==> config.mk <==
export PLATFORM = asap7
export DESIGN_NAME = up_counter_tff
export DESIGN_NICKNAME = d
export VERILOG_FILES = /design/src/rtl/counter_pkg.sv /design/src/rtl/t_ff.sv /design/src/rtl/up_counter_tff.sv
export SDC_FILE = /design/constraint.sdc
export NUM_CORES = 1
export LEC_CHECK = 0
export ABC_AREA = 1
export BUFFER_PORTS_ARGS = -buffer_cell BUFx3_ASAP7_75t_R
export CORE_AREA = 0.5 0.5 4.6 4.8
export CORNER = WC
export CTS_CLUSTER_SIZE = 28
export DETAILED_ROUTE_END_ITERATION = 7
export DIE_AREA = 0 0 5.1 5.3
export PLACE_DENSITY_LB_ADDON = 0.08
export SYNTH_ARGS = -nofsm -noshare
export SYNTH_HDL_FRONTEND = slang
export SYNTH_HIERARCHICAL = 1
export SYNTH_MINIMUM_KEEP_SIZE = 0
export SYNTH_SLANG_ARGS = --single-unit
==> constraint.sdc <==
# times in ps, capacitances in fF
create_clock -name clk -period 340 [get_ports clk]
set_input_delay 34 -clock clk [delete_from_list [all_inputs] [get_ports clk]]
set_output_delay 34 -clock clk [all_outputs]
set_load 1 [all_outputs]
==> src/rtl/counter_pkg.sv <==
// Shared definitions for the counter/timer library: default sizes,
// the per-cycle mode enum and the toggle-vector helper used by T-FF counters.
package counter_pkg;

    localparam int DEF_WIDTH   = 4;
    localparam int DEF_MODULUS = 16;

    // Widest counter the toggle helper supports; callers zero-extend
    // into it and truncate the result back to their own width.
    localparam int MAX_W = 32;

    typedef enum logic [1:0] {
        HOLD,
        COUNT,
        WRAP,
        LOAD
    } mode_t;

    // Toggle enables that move q to its next value under the given mode.
    // d is the already range-clamped load target.
    function automatic logic [MAX_W-1:0] next_toggle(
        input logic [MAX_W-1:0] q,
        input mode_t            mode,
        input logic [MAX_W-1:0] d
    );
        logic [MAX_W-1:0] t;
        logic             c;
        t = '0;
        c = 1'b1;
        unique case (mode)
            LOAD: t = q ^ d;
            WRAP: t = q;
            COUNT: begin
                // bit i toggles when every lower bit is 1
                for (int i = 0; i < MAX_W; i++) begin
                    t[i] = c;
                    c    = c & q[i];
                end
            end
            default: t = '0;
        endcase
        return t;
    endfunction

endpackage

==> src/rtl/t_ff.sv <==
// Single toggle flip-flop with asynchronous active-high reset to 0.
// Ports: clk, rst, t (toggle enable), q (state).
module t_ff (
    input  logic clk,
    input  logic rst,
    input  logic t,
    output logic q
);

    always_ff @(posedge clk or posedge rst) begin
        if (rst) begin
            q <= 1'b0;
        end else if (t) begin
            q <= ~q;
        end
    end

endmodule

==> src/rtl/up_counter_tff.sv <==
// Cascadable modulo-MODULUS up counter built from T flip-flops.
// Ports: clk, rst, en, ci, load, d, clr_ovf in; q, tc, co, ovf, err out.
module up_counter_tff
    import counter_pkg::*;
#(
    parameter int WIDTH   = DEF_WIDTH,
    parameter int MODULUS = DEF_MODULUS
) (
    input  logic             clk,
    input  logic             rst,
    input  logic             en,
    input  logic             ci,
    input  logic             load,
    input  logic [WIDTH-1:0] d,
    input  logic             clr_ovf,
    output logic [WIDTH-1:0] q,
    output logic             tc,
    output logic             co,
    output logic             ovf,
    output logic             err
);

    localparam logic [WIDTH-1:0] LAST    = WIDTH'(MODULUS - 1);
    localparam logic [WIDTH:0]   MOD_EXT = (WIDTH + 1)'(MODULUS);

    logic             in_range;
    logic [WIDTH-1:0] load_val;
    logic [WIDTH-1:0] t;
    mode_t            mode;

    // MODULUS may equal 2**WIDTH, so compare one bit wider
    assign in_range = ({1'b0, d} < MOD_EXT);
    assign load_val = in_range ? d : LAST;

    assign tc = (q == LAST);
    assign co = en & ci & tc;

    always_comb begin
        mode = HOLD;
        if (load) begin
            mode = LOAD;
        end else if (en && ci) begin
            mode = tc ? WRAP : COUNT;
        end
    end

    assign t = WIDTH'(next_toggle(MAX_W'(q), mode, MAX_W'(load_val)));

    for (genvar i = 0; i < WIDTH; i++) begin : g_bit
        t_ff u_tff (
            .clk(clk),
            .rst(rst),
            .t  (t[i]),
            .q  (q[i])
        );
    end

    // A wrap in the same cycle as clr_ovf keeps the flag set
    always_ff @(posedge clk or posedge rst) begin
        if (rst) begin
            ovf <= 1'b0;
        end else if (mode == WRAP) begin
            ovf <= 1'b1;
        end else if (clr_ovf) begin
            ovf <= 1'b0;
        end
    end

    always_ff @(posedge clk or posedge rst) begin
        if (rst) begin
            err <= 1'b0;
        end else if (mode == LOAD && !in_range) begin
            err <= 1'b1;
        end
    end

endmodule

; Yosys cells after proc, flatten, opt, wreduce, memory -nomap -nowiden
; Index checks and enable logic that the tools add are counted.
[classes]
n_lt_le_gt_ge = 0
multipliers = 0
bitwise = 9
n_reduce_logical = 2
mux = 6
div_mod_pow = 0
eq_ne = 4
add_sub_neg = 0
shift = 0
[op_table]
columns = op, count
row1 = 4-bit one-hot mux with 3 select lines, 1
row2 = 2-bit 2-to-1 mux, 3
row3 = 1-bit bitwise AND, 4
row4 = "2-bit == test, second input constant", 2
row5 = "4-bit == test, second input constant", 1
row6 = 1-bit inverter, 4
row7 = 4-bit bitwise XOR, 1
row8 = "2-bit by 1-bit == test with 1-bit output, second input constant", 1
row9 = 1-bit 2-to-1 mux, 2
row10 = 2-bit nonzero test, 1
row11 = 1-bit logical AND, 1
[totals]
mem_bits_rw = 0
latchBits = 0
input_bits = 10
ff_bits = 5
mem_count = 0
romBits = 0

; Logic depth before layout (Yosys ltp)
; Gate-level depths: netlist of run 1.
[logic_depth]
depth_word = 6
depth_mapped = 6

; By module
; Netlist of run 1, hierarchy kept.
[modules_own_cells]
columns = mod, area_per_inst_um2, n_inst, seq_area_each_um2, cells_each
row1 = up_counter_tff, 3.295, 1, 0.379, 29
row2 = t_ff, 0.685, 4, 0.379, 5

; Worst setup path before layout of run 1
; Ideal clock, no wire load.
[synth_path]
kind = flip-flop to flip-flop
start = register g_bit[3].u_tff.q
end = register g_bit[3].u_tff.q
arrival_ps = 270.4
period_less_slack_ps = 309.2
stages_incl_launch_ff = 7
setup_ps = 38.8
path_buffers = 0
setup_slack_ps = 30.8
required_ps = 301.2
cell_sequence = DFFASRHQNx1 -> INVx1 -> NAND2x2 -> NOR2x2 -> AOI21x1 -> OAI21x1 -> XNOR2x1
[synth_between]
elab_chain_cells = 6
word_cells_on_any_way = 10
classes_between = eq/ne (4) / mux (4) / bitwise (2)
[synth_rtl]
columns = element, line_no
row1 = "start, declared", t_ff.sv:7  ; output logic q
row2 = "start signal, assigned", t_ff.sv:14  ; q <= ~q;
row3 = 4-bit == test (*), up_counter_tff.sv:35  ; assign tc = (q == LAST);
row4 = named net tc, up_counter_tff.sv:17  ; output logic tc,
row5 = 2-bit 2-to-1 mux (*), up_counter_tff.sv:43  ; mode = tc ? WRAP : COUNT;
row6 = 2-bit 2-to-1 mux (*), up_counter_tff.sv:42  ; end else if (en && ci) begin
row7 = 2-bit 2-to-1 mux (*), up_counter_tff.sv:40  ; if (load) begin
row8 = 2-bit by 1-bit == test with 1-bit output (tied with other cells), counter_pkg.sv:30  ; unique case (mode)
row9 = 4-bit one-hot mux with 3 select lines (*), counter_pkg.sv:30
row10 = named net t[3], up_counter_tff.sv:28  ; logic [WIDTH-1:0] t;
; The timed path passes the listed nets; every way through them passes the cells marked *.
; A chain may end at the register's enable or synchronous reset.

; Final worst setup path of run 1
[layout_path]
start = register g_bit[0].u_tff.q
end = output co
[layout_between]
elab_chain_cells = 2
[layout_rtl]
columns = element, line_no
row1 = "start, declared", t_ff.sv:7
row2 = "start signal, assigned", t_ff.sv:14
row3 = 4-bit == test, up_counter_tff.sv:35
row4 = 1-bit bitwise AND, up_counter_tff.sv:36  ; assign co = en & ci & tc;
row5 = "end, declared", up_counter_tff.sv:18  ; output logic co,
; Every way passes these cells.

==> results of run 1 <==
[synthesized netlist by cell type]
| cell type | n | area share |
|---|---|---|
| AND2x2 | 1 | 0.014 |
| AO21x1 | 1 | 0.014 |
| AO22x2 | 3 | 0.072 |
| AOI21x1 | 1 | 0.019 |
| BUFx2 | 1 | 0.012 |
| DFFASRHQNx1 | 5 | 0.31 |
| INVx1 | 14 | 0.10 |
| NAND2x1 | 1 | 0.014 |
| NAND2x2 | 3 | 0.072 |
| NAND3x1 | 1 | 0.027 |
| NOR2x1 | 2 | 0.029 |
| NOR2x2 | 1 | 0.024 |
| OAI21x1 | 1 | 0.019 |
| TIEHIx1 | 5 | 0.036 |
| TIELOx1 | 1 | 0.0072 |
| XNOR2x1 | 4 | 0.12 |
| XOR2x2 | 4 | 0.11 |
[layer usage]
layer | global-route usage | vias up
M4 | 0.00354 | 15
M6 | 0 | 0
M1 | - | 178
M2 | 0.0924 | 220
M3 | 0.0881 | 24
M5 | 0.0516 | 0
M7 | 0 | -
[cell families (layout without fill, tap and decap cells)]
kind of cell | Yosys count | after routing
buf+inv | 15 | 42
simple gates | 9 | 9
xor+xnor | 8 | 8
other cells | 6 | 6
compound gates | 6 | 6
flops | 5 | 5
[cell type report]
class	count	area, um2	area share
clock buffer	4	0.292	0.0318
sequential	5	1.90	0.207
timing repair buffer	24	1.98	0.216
tie	6	0.262	0.0286
inverter	14	0.671	0.0731
multi-input combinational	23	3.19	0.348
tap	30	0.875	0.0954
[state kept, by name, indices dropped and copies added (netlist names)]
signal         flops
g_bit.u_tff/q      4
ovf                1
[timing repair]
item / CTS / global route
cloned: 0 / 0
pin swaps: 0 / 2
setup buffers: 0 / 7
resized for setup: 4 / 0
hold buffers: 1 / 0
setup endpoints to repair: 1 / 1
endpoints found under the hold margin: 5 / 0
[worst min path at each step]
stage                                   to  slack (ps)  depth (start not counted)
after floorplan           g_bit[0].u_tff/q          12                          1
after global placement    g_bit[3].u_tff/q          44                          2
after detailed placement  g_bit[0].u_tff/q          44                          2
after CTS                 g_bit[0].u_tff/q          13                          3
after global routing      g_bit[1].u_tff/q          12                          3
final                     g_bit[1].u_tff/q          14                          3
[stage by stage]
step,setup slack (ps),cell area [um2],hold WS (ps)
5_1_grt,0.497,9.17,12.4
3_5_place_dp,19.2,8.24,43.9
2_1_floorplan,30.8,6.04,11.9
3_3_place_gp,19.1,8.24,43.5
6_report,10.9,9.17,13.5
4_1_cts,5.28,8.66,13.4
[power groups by stage]
stage / Combinational [mW] / Sequential, mW / Clock (mW)
3_3_place_gp: 0.0600 / 0.0283 / 0
4_1_cts: 0.0607 / 0.0294 / 0.0144
5_1_grt: 0.0724 / 0.0298 / 0.0150
3_5_place_dp: 0.0602 / 0.0283 / 0
6_report: 0.0692 / 0.0292 / 0.0142
2_1_floorplan: 0.0453 / 0.0275 / 0
[critical path, stage by stage (launching register included)]
cell and delay [ps]:
DFFASRHQNx1 102, INVx2 31, NAND2x2 30, NOR2x2 22, AND2x2 32, BUFx3 26
==> run summary, run 1 <==
Outcome: finished clean
Fillers: 108
Post-synthesis compound-gate area fraction: 0.126
Pwr Total: 0.113 mW
Final Util: 0.559
Share of post-route cells with drive strength above 1: 0.579
Die area: 27.0 um2
Nets@finish: 87
Clock transition at path regs: 18 ps
Drt first pass iters: 2
DRC violations left: 0
Switching portion of total power: 0.370
Req. time, crit path: 306 ps
Peak VDD IR: 0.00285 V
Crit end category: primary output
Max Cap Viol: 0
Cells on worst reg2reg path: 7
Yosys reg bits: 5
Largest family of logic cells by synthesized area: XOR/XNOR gates
Clock latency at the later pin of the worst-skew pair: 51 ps
Vias/cell: 4.12
Worst clock skew: 2.51 ps
Overall Global Routing Usage: 0.0478
Clock Path Buffers: 2
Max-slew violations: 0
Synth cell types: 17
Crit Path Category: flip-flop to primary output
Detail Route Antenna Nets: 0
Highest routed layer: M5
Vias in the first global route: 421
Most used cells in the layout excluding fill and tap cells: BUFx3 (16), BUFx2 (12), INVx1 (10), DFFASRHQNx1 (5), TIEHIx1 (5)
Effective utilization at floorplan: 0.368
Average size of a mapped cell: 0.123 um2
Reg-to-Reg End: g_bit[3].u_tff/q
Worst flop-to-flop path startpoint: g_bit[0].u_tff/q
Slew margin rel.: 0.803
Hold Fails Final Rpt: 0
Clock power share: 0.126
Leakage: 92.9 nW
Setup crit end: co
1st-iter DRT viols: 1
Worst endpoint data arrival time: 295 ps
Commonest non-fill, non-tap cell in the layout: BUFx3
Worst setup path startpoint: g_bit[0].u_tff/q
Gr ovfl total: 0
Die Wd: 5.10 um
Inserted Clock Buffers: 3
Simple-gate share of the synthesized area: 0.181
Synth Cell Area: 6.04 um2
Hold/Removal Path Class: input port to asynchronous set/reset pin
Worst-Margin Slew: 63.0 ps
Routability cong.: 0.474
RSZ-0062 raised after global routing: false
M4 routed WL: 5 um
Final setup vio count: 0
Period utilization: 0.968
Fmax: 3040 MHz
Worst-path fanout max: 4
Comb pwr share: 0.614
Power per cell area: 12300 mW/mm2
DR WL/cell: 0.868 um
Routed via count: 437
Hpwl dp: 81 um
Final wirelength: 92 um
Die Height: 5.30 um
Flop2flop setup slack: 13 ps
Sw Pwr: 0.0417 mW
CTS H-tree lvls: 1
Post-Syn Nets: 59
Register area share after synthesis: 0.314
M2 WL: 31 um
Diodes inserted: 0
Post-Syn Instances: 49
CTS tree: done
XOR/XNOR share of the synthesized area: 0.222
Crit path launch type: flip-flop
Post-Place Cells: 94
Final Non-Filler Cells: 106
Core ar.: 16.4 um2
Number of I/O pins: 18
DR WL M3: 47 um
Post-synthesis adder-cell area fraction: 0
Root buffer cell: BUFx2
Internal: 0.0709 mW
Min cycle time layout: 329 ps
Sequential power share: 0.259
Area Overhead vs Synth: 51.9%
Yosys warning count: 36
Rows: 15
First-pass GRT wire length: 147 um
Port Buffers: 16
Pin count of the biggest net entering global routing: 7
Clock sink count: 5
Fin Setup TNS: 0 ps
No activity file was read; power rests on OpenSTA's default activity.
==> run 2, diff against run 1 <==
CTS_BUF_LIST = BUFx4_ASAP7_75t_R BUFx8_ASAP7_75t_R   (was not set)
==> run summary, run 2 (synthesis gave the netlist of run 1 again) <==
Clock transition at path regs: 17 ps
Final setup vio count: 0
Share of post-route cells with drive strength above 1: 0.595
Worst-Margin Slew: 61.8 ps
Clock power share: 0.171
DRC violations left: 0
Outcome: finished clean
Die area: 27.0 um2
Period utilization: 0.974
Max-slew violations: 0
Vias in the first global route: 443
Hpwl dp: 81 um
Most used cells in the layout excluding fill and tap cells: BUFx3 (16), BUFx2 (11), INVx1 (10), DFFASRHQNx1 (5), TIEHIx1 (5)
Max Cap Viol: 0
Reg area: 1.90 um2
Crit path launch type: flip-flop
Hold/Removal Path Class: input port to asynchronous set/reset pin
Min cycle time layout: 331 ps
CP max stage delay: 93 ps
Clock sink count: 5
Slew margin rel.: 0.807
Worst clock skew: 1.43 ps
Switching portion of total power: 0.342
Worst endpoint data arrival time: 297 ps
Top Family by Delay on Critical Path: flip-flops
Commonest non-fill, non-tap cell in the layout: BUFx3
Dpl ws: 19.2 ps
Placed cell area: 8.24 um2
Core ar.: 16.4 um2
Vias/cell: 4.01
Cells on worst reg2reg path: 5
Diodes inserted: 0
Die Wd: 5.10 um
Crit Path Category: flip-flop to primary output
Routed via count: 437
Flop2flop setup slack: 43 ps
CTS tree: done
Inserted Clock Buffers: 3
Req. time, crit path: 306 ps
Die Height: 5.30 um
Internal: 0.0826 mW
Post-Place Cells: 94
Overall Global Routing Usage: 0.0507
Final wirelength: 96 um
Clock latency at the later pin of the worst-skew pair: 63 ps
Pin count of the biggest net entering global routing: 7
Leakage: 96.6 nW
Area Overhead vs Synth: 57.5%
First-pass GRT wire length: 156 um
Hold Fails Final Rpt: 0
Clock Path Buffers: 2
Top Registers: g_bit.u_tff/q: 4 flops, ovf: 1 flops
Drt first pass iters: 2
Nets@finish: 90
Gr ovfl total: 0
Fin Setup TNS: 0 ps
Sw Pwr: 0.0430 mW
Multi-input gate area: 3.19 um2
DR WL/cell: 0.881 um
Power per cell area: 13200 mW/mm2
Slowest CP cell: DFFASRHQNx1
Fillers: 107
Comb pwr share: 0.613
Effective utilization at floorplan: 0.368
Root buffer cell: BUFx4
Final Non-Filler Cells: 109
Number of I/O pins: 18
Rows: 15
Port Buffers: 16
Detail Route Antenna Nets: 0
Worst-path fanout max: 4
CTS H-tree lvls: 1
Register name with the most flops: g_bit.u_tff/q
Pwr Total: 0.126 mW
Max reg flops: 4
Worst flop-to-flop path startpoint: g_bit[1].u_tff/q
Final hold slack: 1.40 ps
Worst Path Buf+Inv: 2
Peak VDD IR: 0.00306 V
Sequential power share: 0.216
1st-iter DRT viols: 1
Worst-path cell chain: INVx2 > NAND2x2 > NOR2x2 > AND2x2 > BUFx3
Final worst slack: 8.73 ps
Routability cong.: 0.474
Reg-to-Reg End: g_bit[1].u_tff/q
Fmax: 3020 MHz
Post-route cell area: 9.51 um2
Final Util: 0.580
Crit end category: primary output
-- run 2: cell types whose count changed in the layout (fill, tap and decap cells not counted) --
| cell | change |
|---|---|
| BUFx2 | -1 |
| BUFx4 | +4 |
-- run 2: area by class of cell --
cell class,count,share of cell area
clock buffers,4,0.0429
tie cells,6,0.0276
well taps,30,0.0920
flip-flops and latches,5,0.199
repair buffers,27,0.232
multi-input cells,23,0.336
inverters,14,0.0706
-- run 2: worst min-delay path: stages --
cell	delay, ps
BUFx2	23
BUFx3	29
INVx1	13
-- run 2: power groups by stage --
stage               Sequential, mW  Clock [mW]  Combinational [mW]
global route                0.0278      0.0223              0.0807
detailed placement          0.0283           0              0.0602
finish                      0.0272      0.0215              0.0771
global placement            0.0283           0              0.0600
CTS                         0.0273      0.0217              0.0687
floorplan                   0.0275           0              0.0453
-- run 2: worst max path at each step --
| stage | start | endpoint | slack (ps) | depth (start not counted) |
|---|---|---|---|---|
| after floorplan | g_bit[3].u_tff/q | g_bit[3].u_tff/q | 31 | 6 |
| after global placement | g_bit[3].u_tff/q | g_bit[3].u_tff/q | 19 | 6 |
| after detailed placement | g_bit[3].u_tff/q | g_bit[3].u_tff/q | 19 | 6 |
| after CTS | g_bit[0].u_tff/q | co | 5 | 5 |
| after global routing | g_bit[1].u_tff/q | co | -0.7 | 5 |
| final | g_bit[0].u_tff/q | co | 9 | 5 |
-- run 2: layer usage --
metal,GRT usage,up-vias,wire (um)
M1,-,184,-
M2,0.0974,218,33
M3,0.0967,20,49
M4,0.00354,15,4
M5,0.0516,0,8
M6,0,0,0
M7,0,-,0
-- run 2: timing repair --
action	in CTS	in global routing
pin swaps	0	1
setup buffers	4	6
endpoints found under the setup margin	1	1
resized for setup	4	0
endpoints found under the hold margin	5	0
hold buffers	1	0
==> run 3, diff against run 2 <==
ABC_AREA = 0   (was 1)
==> run summary, run 3 <==
Top Registers: g_bit.u_tff/q: 4 flops, ovf: 1 flops
Number of I/O pins: 18
Share of post-route cells with drive strength above 1: 0.597
Vias/cell: 4.03
Worst-path cell chain: INVx2 > AND4x2 > AND3x1 > BUFx3 > BUFx6f
Average size of a mapped cell: 0.119 um2
Clock sink count: 5
Hold/Removal Path Class: input port to asynchronous set/reset pin
Internal: 0.0825 mW
Primary FF master, synth: DFFASRHQNx1
Clock power share: 0.186
Yosys reg bits: 5
DR WL M3: 37 um
Clock Path Buffers: 2
Worst-Margin Slew: 60.2 ps
Failing checks: negative setup slack
Area contributors post-synth: DFFASRHQNx1 (34%), XNOR2x1 (13%), XOR2x2 (11%)
Leakage: 103 nW
Register area share after synthesis: 0.339
CTS tree: done
Post-synth top cells: INVx1 (13), DFFASRHQNx1 (5), TIEHIx1 (5)
Switching portion of total power: 0.300
Die Height: 5.30 um
Post-Place Cells: 100
Hpwl dp: 79.7 um
Effective utilization at floorplan: 0.340
Slew margin rel.: 0.812
Placed cell area: 8.37 um2
Detail Route Antenna Nets: 0
M4 routed WL: 8 um
Cell taking the most area after synthesis: DFFASRHQNx1
Crit Path Category: flip-flop to primary output
Clock latency at the later pin of the worst-skew pair: 64 ps
Diodes inserted: 0
Final Non-Filler Cells: 107
Drt first pass iters: 4
Post-route cell area: 9.07 um2
Final setup vio count: 2
Min cycle time layout: 370 ps
Most used standard cell by instance count after synthesis: INVx1
Vias in the first global route: 451
Max-slew violations: 0
Clock transition at path regs: 17 ps
Peak VDD IR: 0.00323 V
Worst clock skew: 1.78 ps
Synth cell types: 14
M2 WL: 38 um
1st-iter DRT viols: 1
DR WL/cell: 0.850 um
Power per cell area: 13000 mW/mm2
Port Buffers: 16
CP max stage delay: 107 ps
Nets@finish: 88
Top cell type's share of synthesized area: 0.339
Outcome: complete, but fails checks
Worst-path fanout max: 2
Max Cap Viol: 0
Pin count of the biggest net entering global routing: 6
Fin Setup TNS: -42.1 ps
Most used cells in the layout excluding fill and tap cells: BUFx3 (17), BUFx2 (10), INVx1 (9), DFFASRHQNx1 (5), TIEHIx1 (5)
Hold Fails Final Rpt: 0
Inserted Clock Buffers: 3
First-pass GRT wire length: 166 um
Fmax: 2700 MHz
Cells on worst reg2reg path: 5
Die area: 27.0 um2
Synth Cell Area: 5.58 um2
Worst endpoint data arrival time: 336 ps
Max reg flops: 4
Routed via count: 431
Fraction of registers with async set/reset: 1.00
Post-Syn Instances: 47
Slowest CP cell: DFFASRHQNx1
Root buffer cell: BUFx4
Comb pwr share: 0.580
DRC violations left: 0
Register name with the most flops: g_bit.u_tff/q
Routability cong.: 0.502
Final worst slack: -30.0 ps
Rows: 15
Yosys warning count: 36
CTS H-tree lvls: 1
Final wirelength: 91 um
Area Overhead vs Synth: 62.4%
Req. time, crit path: 306 ps
Period utilization: 1.09
Sw Pwr: 0.0353 mW
Commonest non-fill, non-tap cell in the layout: BUFx3
Reg-to-Reg End: g_bit[3].u_tff/q
Worst flop-to-flop path startpoint: g_bit[1].u_tff/q
Die Wd: 5.10 um
Dpl ws: 1.08 ps
Sequential power share: 0.234
Post-Syn Nets: 57
RSZ-0062 raised after global routing: true
Overall Global Routing Usage: 0.0537
Gr ovfl total: 0
Core ar.: 16.4 um2
Flop2flop setup slack: 7 ps
Crit path launch type: flip-flop
Crit end category: primary output
==> run 3: cell count changes in the layout (fill, tap and decap cells not counted), moves of 2 or more <==
cell	previous run	this run
AND2x2	1	3
AND3x1	0	4
AO21x1	1	3
AO22x2	3	1
NAND2x2	3	0
NOR2x1	2	0
==> run 3: repair_timing <==
| item | CTS | global route |
|---|---|---|
| hold buffers | 1 | 0 |
| setup endpoints to repair | 2 | 1 |
| hold endpoints to repair | 5 | 0 |
| resized for setup | 2 | 0 |
| setup buffers | 1 | 1 |
| pin swaps | 2 | 1 |
==> run 3: cell type report <==
class	count	area, um2
clock buffers	4	0.408
fillers	101	7.33
multi-input cells	21	2.64
repair buffers	28	2.36
inverters	13	0.627
tie cells	6	0.262
flip-flops and latches	5	1.90
well taps	30	0.875
==> run 3: per-stage QoR <==
stage | power, mW | utilization | hold slack (ps)
floorplan | 0.0672 | - | 11.9
global placement | 0.0940 | 0.510 | 43.8
detailed placement | 0.0938 | 0.510 | 44.1
CTS | 0.118 | 0.548 | 1.06
global route | 0.123 | 0.553 | 1.40
finish | 0.118 | 0.553 | 0.0527
==> run 3: critical path, delay by kind of cell, from the launching register on <==
kind | cells | cell delay (ps)
AND/OR/NAND/NOR | 2 | 92
flip-flops | 1 | 107
buffers and inverters | 3 | 72
==> run 3: power groups by stage <==
stage	clock (mW)	combinational, mW	sequential (mW)
floorplan	0	0.0385	0.0287
global placement	0	0.0658	0.0282
detailed placement	0	0.0654	0.0284
CTS	0.0221	0.0682	0.0277
global route	0.0229	0.0719	0.0280
finish	0.0220	0.0685	0.0276
==> run 3: how the worst max path moves through the flow <==
stage | start | end | slack, ps | cells past startpoint
6_report | g_bit[1].u_tff/q | co | -30 | 5
5_1_grt | g_bit[1].u_tff/q | co | -38 | 5
4_1_cts | g_bit[1].u_tff/q | co | -32 | 5
3_5_place_dp | g_bit[0].u_tff/q | g_bit[3].u_tff/q | 1 | 5
3_3_place_gp | g_bit[0].u_tff/q | g_bit[3].u_tff/q | 4 | 5
2_1_floorplan | g_bit[0].u_tff/q | g_bit[3].u_tff/q | -31 | 6
==> run 3: kinds of logic after synthesis <==
| family | after synthesis | share of synthesized area |
|---|---|---|
| AOI/OAI and AO/OA | 5 | 0.102 |
| other | 6 | 0.0470 |
| and+or+nand+nor | 8 | 0.131 |
| xor gates and xnor gates | 8 | 0.240 |
| buffers and inverters | 15 | 0.141 |
| DFF | 5 | 0.339 |
==> run 3: metal layers <==
metal / GRT usage / share of wire / up-vias
M1: - / - / 183
M2: 0.118 / 0.42 / 212
M3: 0.0820 / 0.41 / 29
M4: 0.0230 / 0.088 / 7
M5: 0.0483 / 0.077 / 0
M6: 0 / 0 / 0
M7: 0 / 0 / -
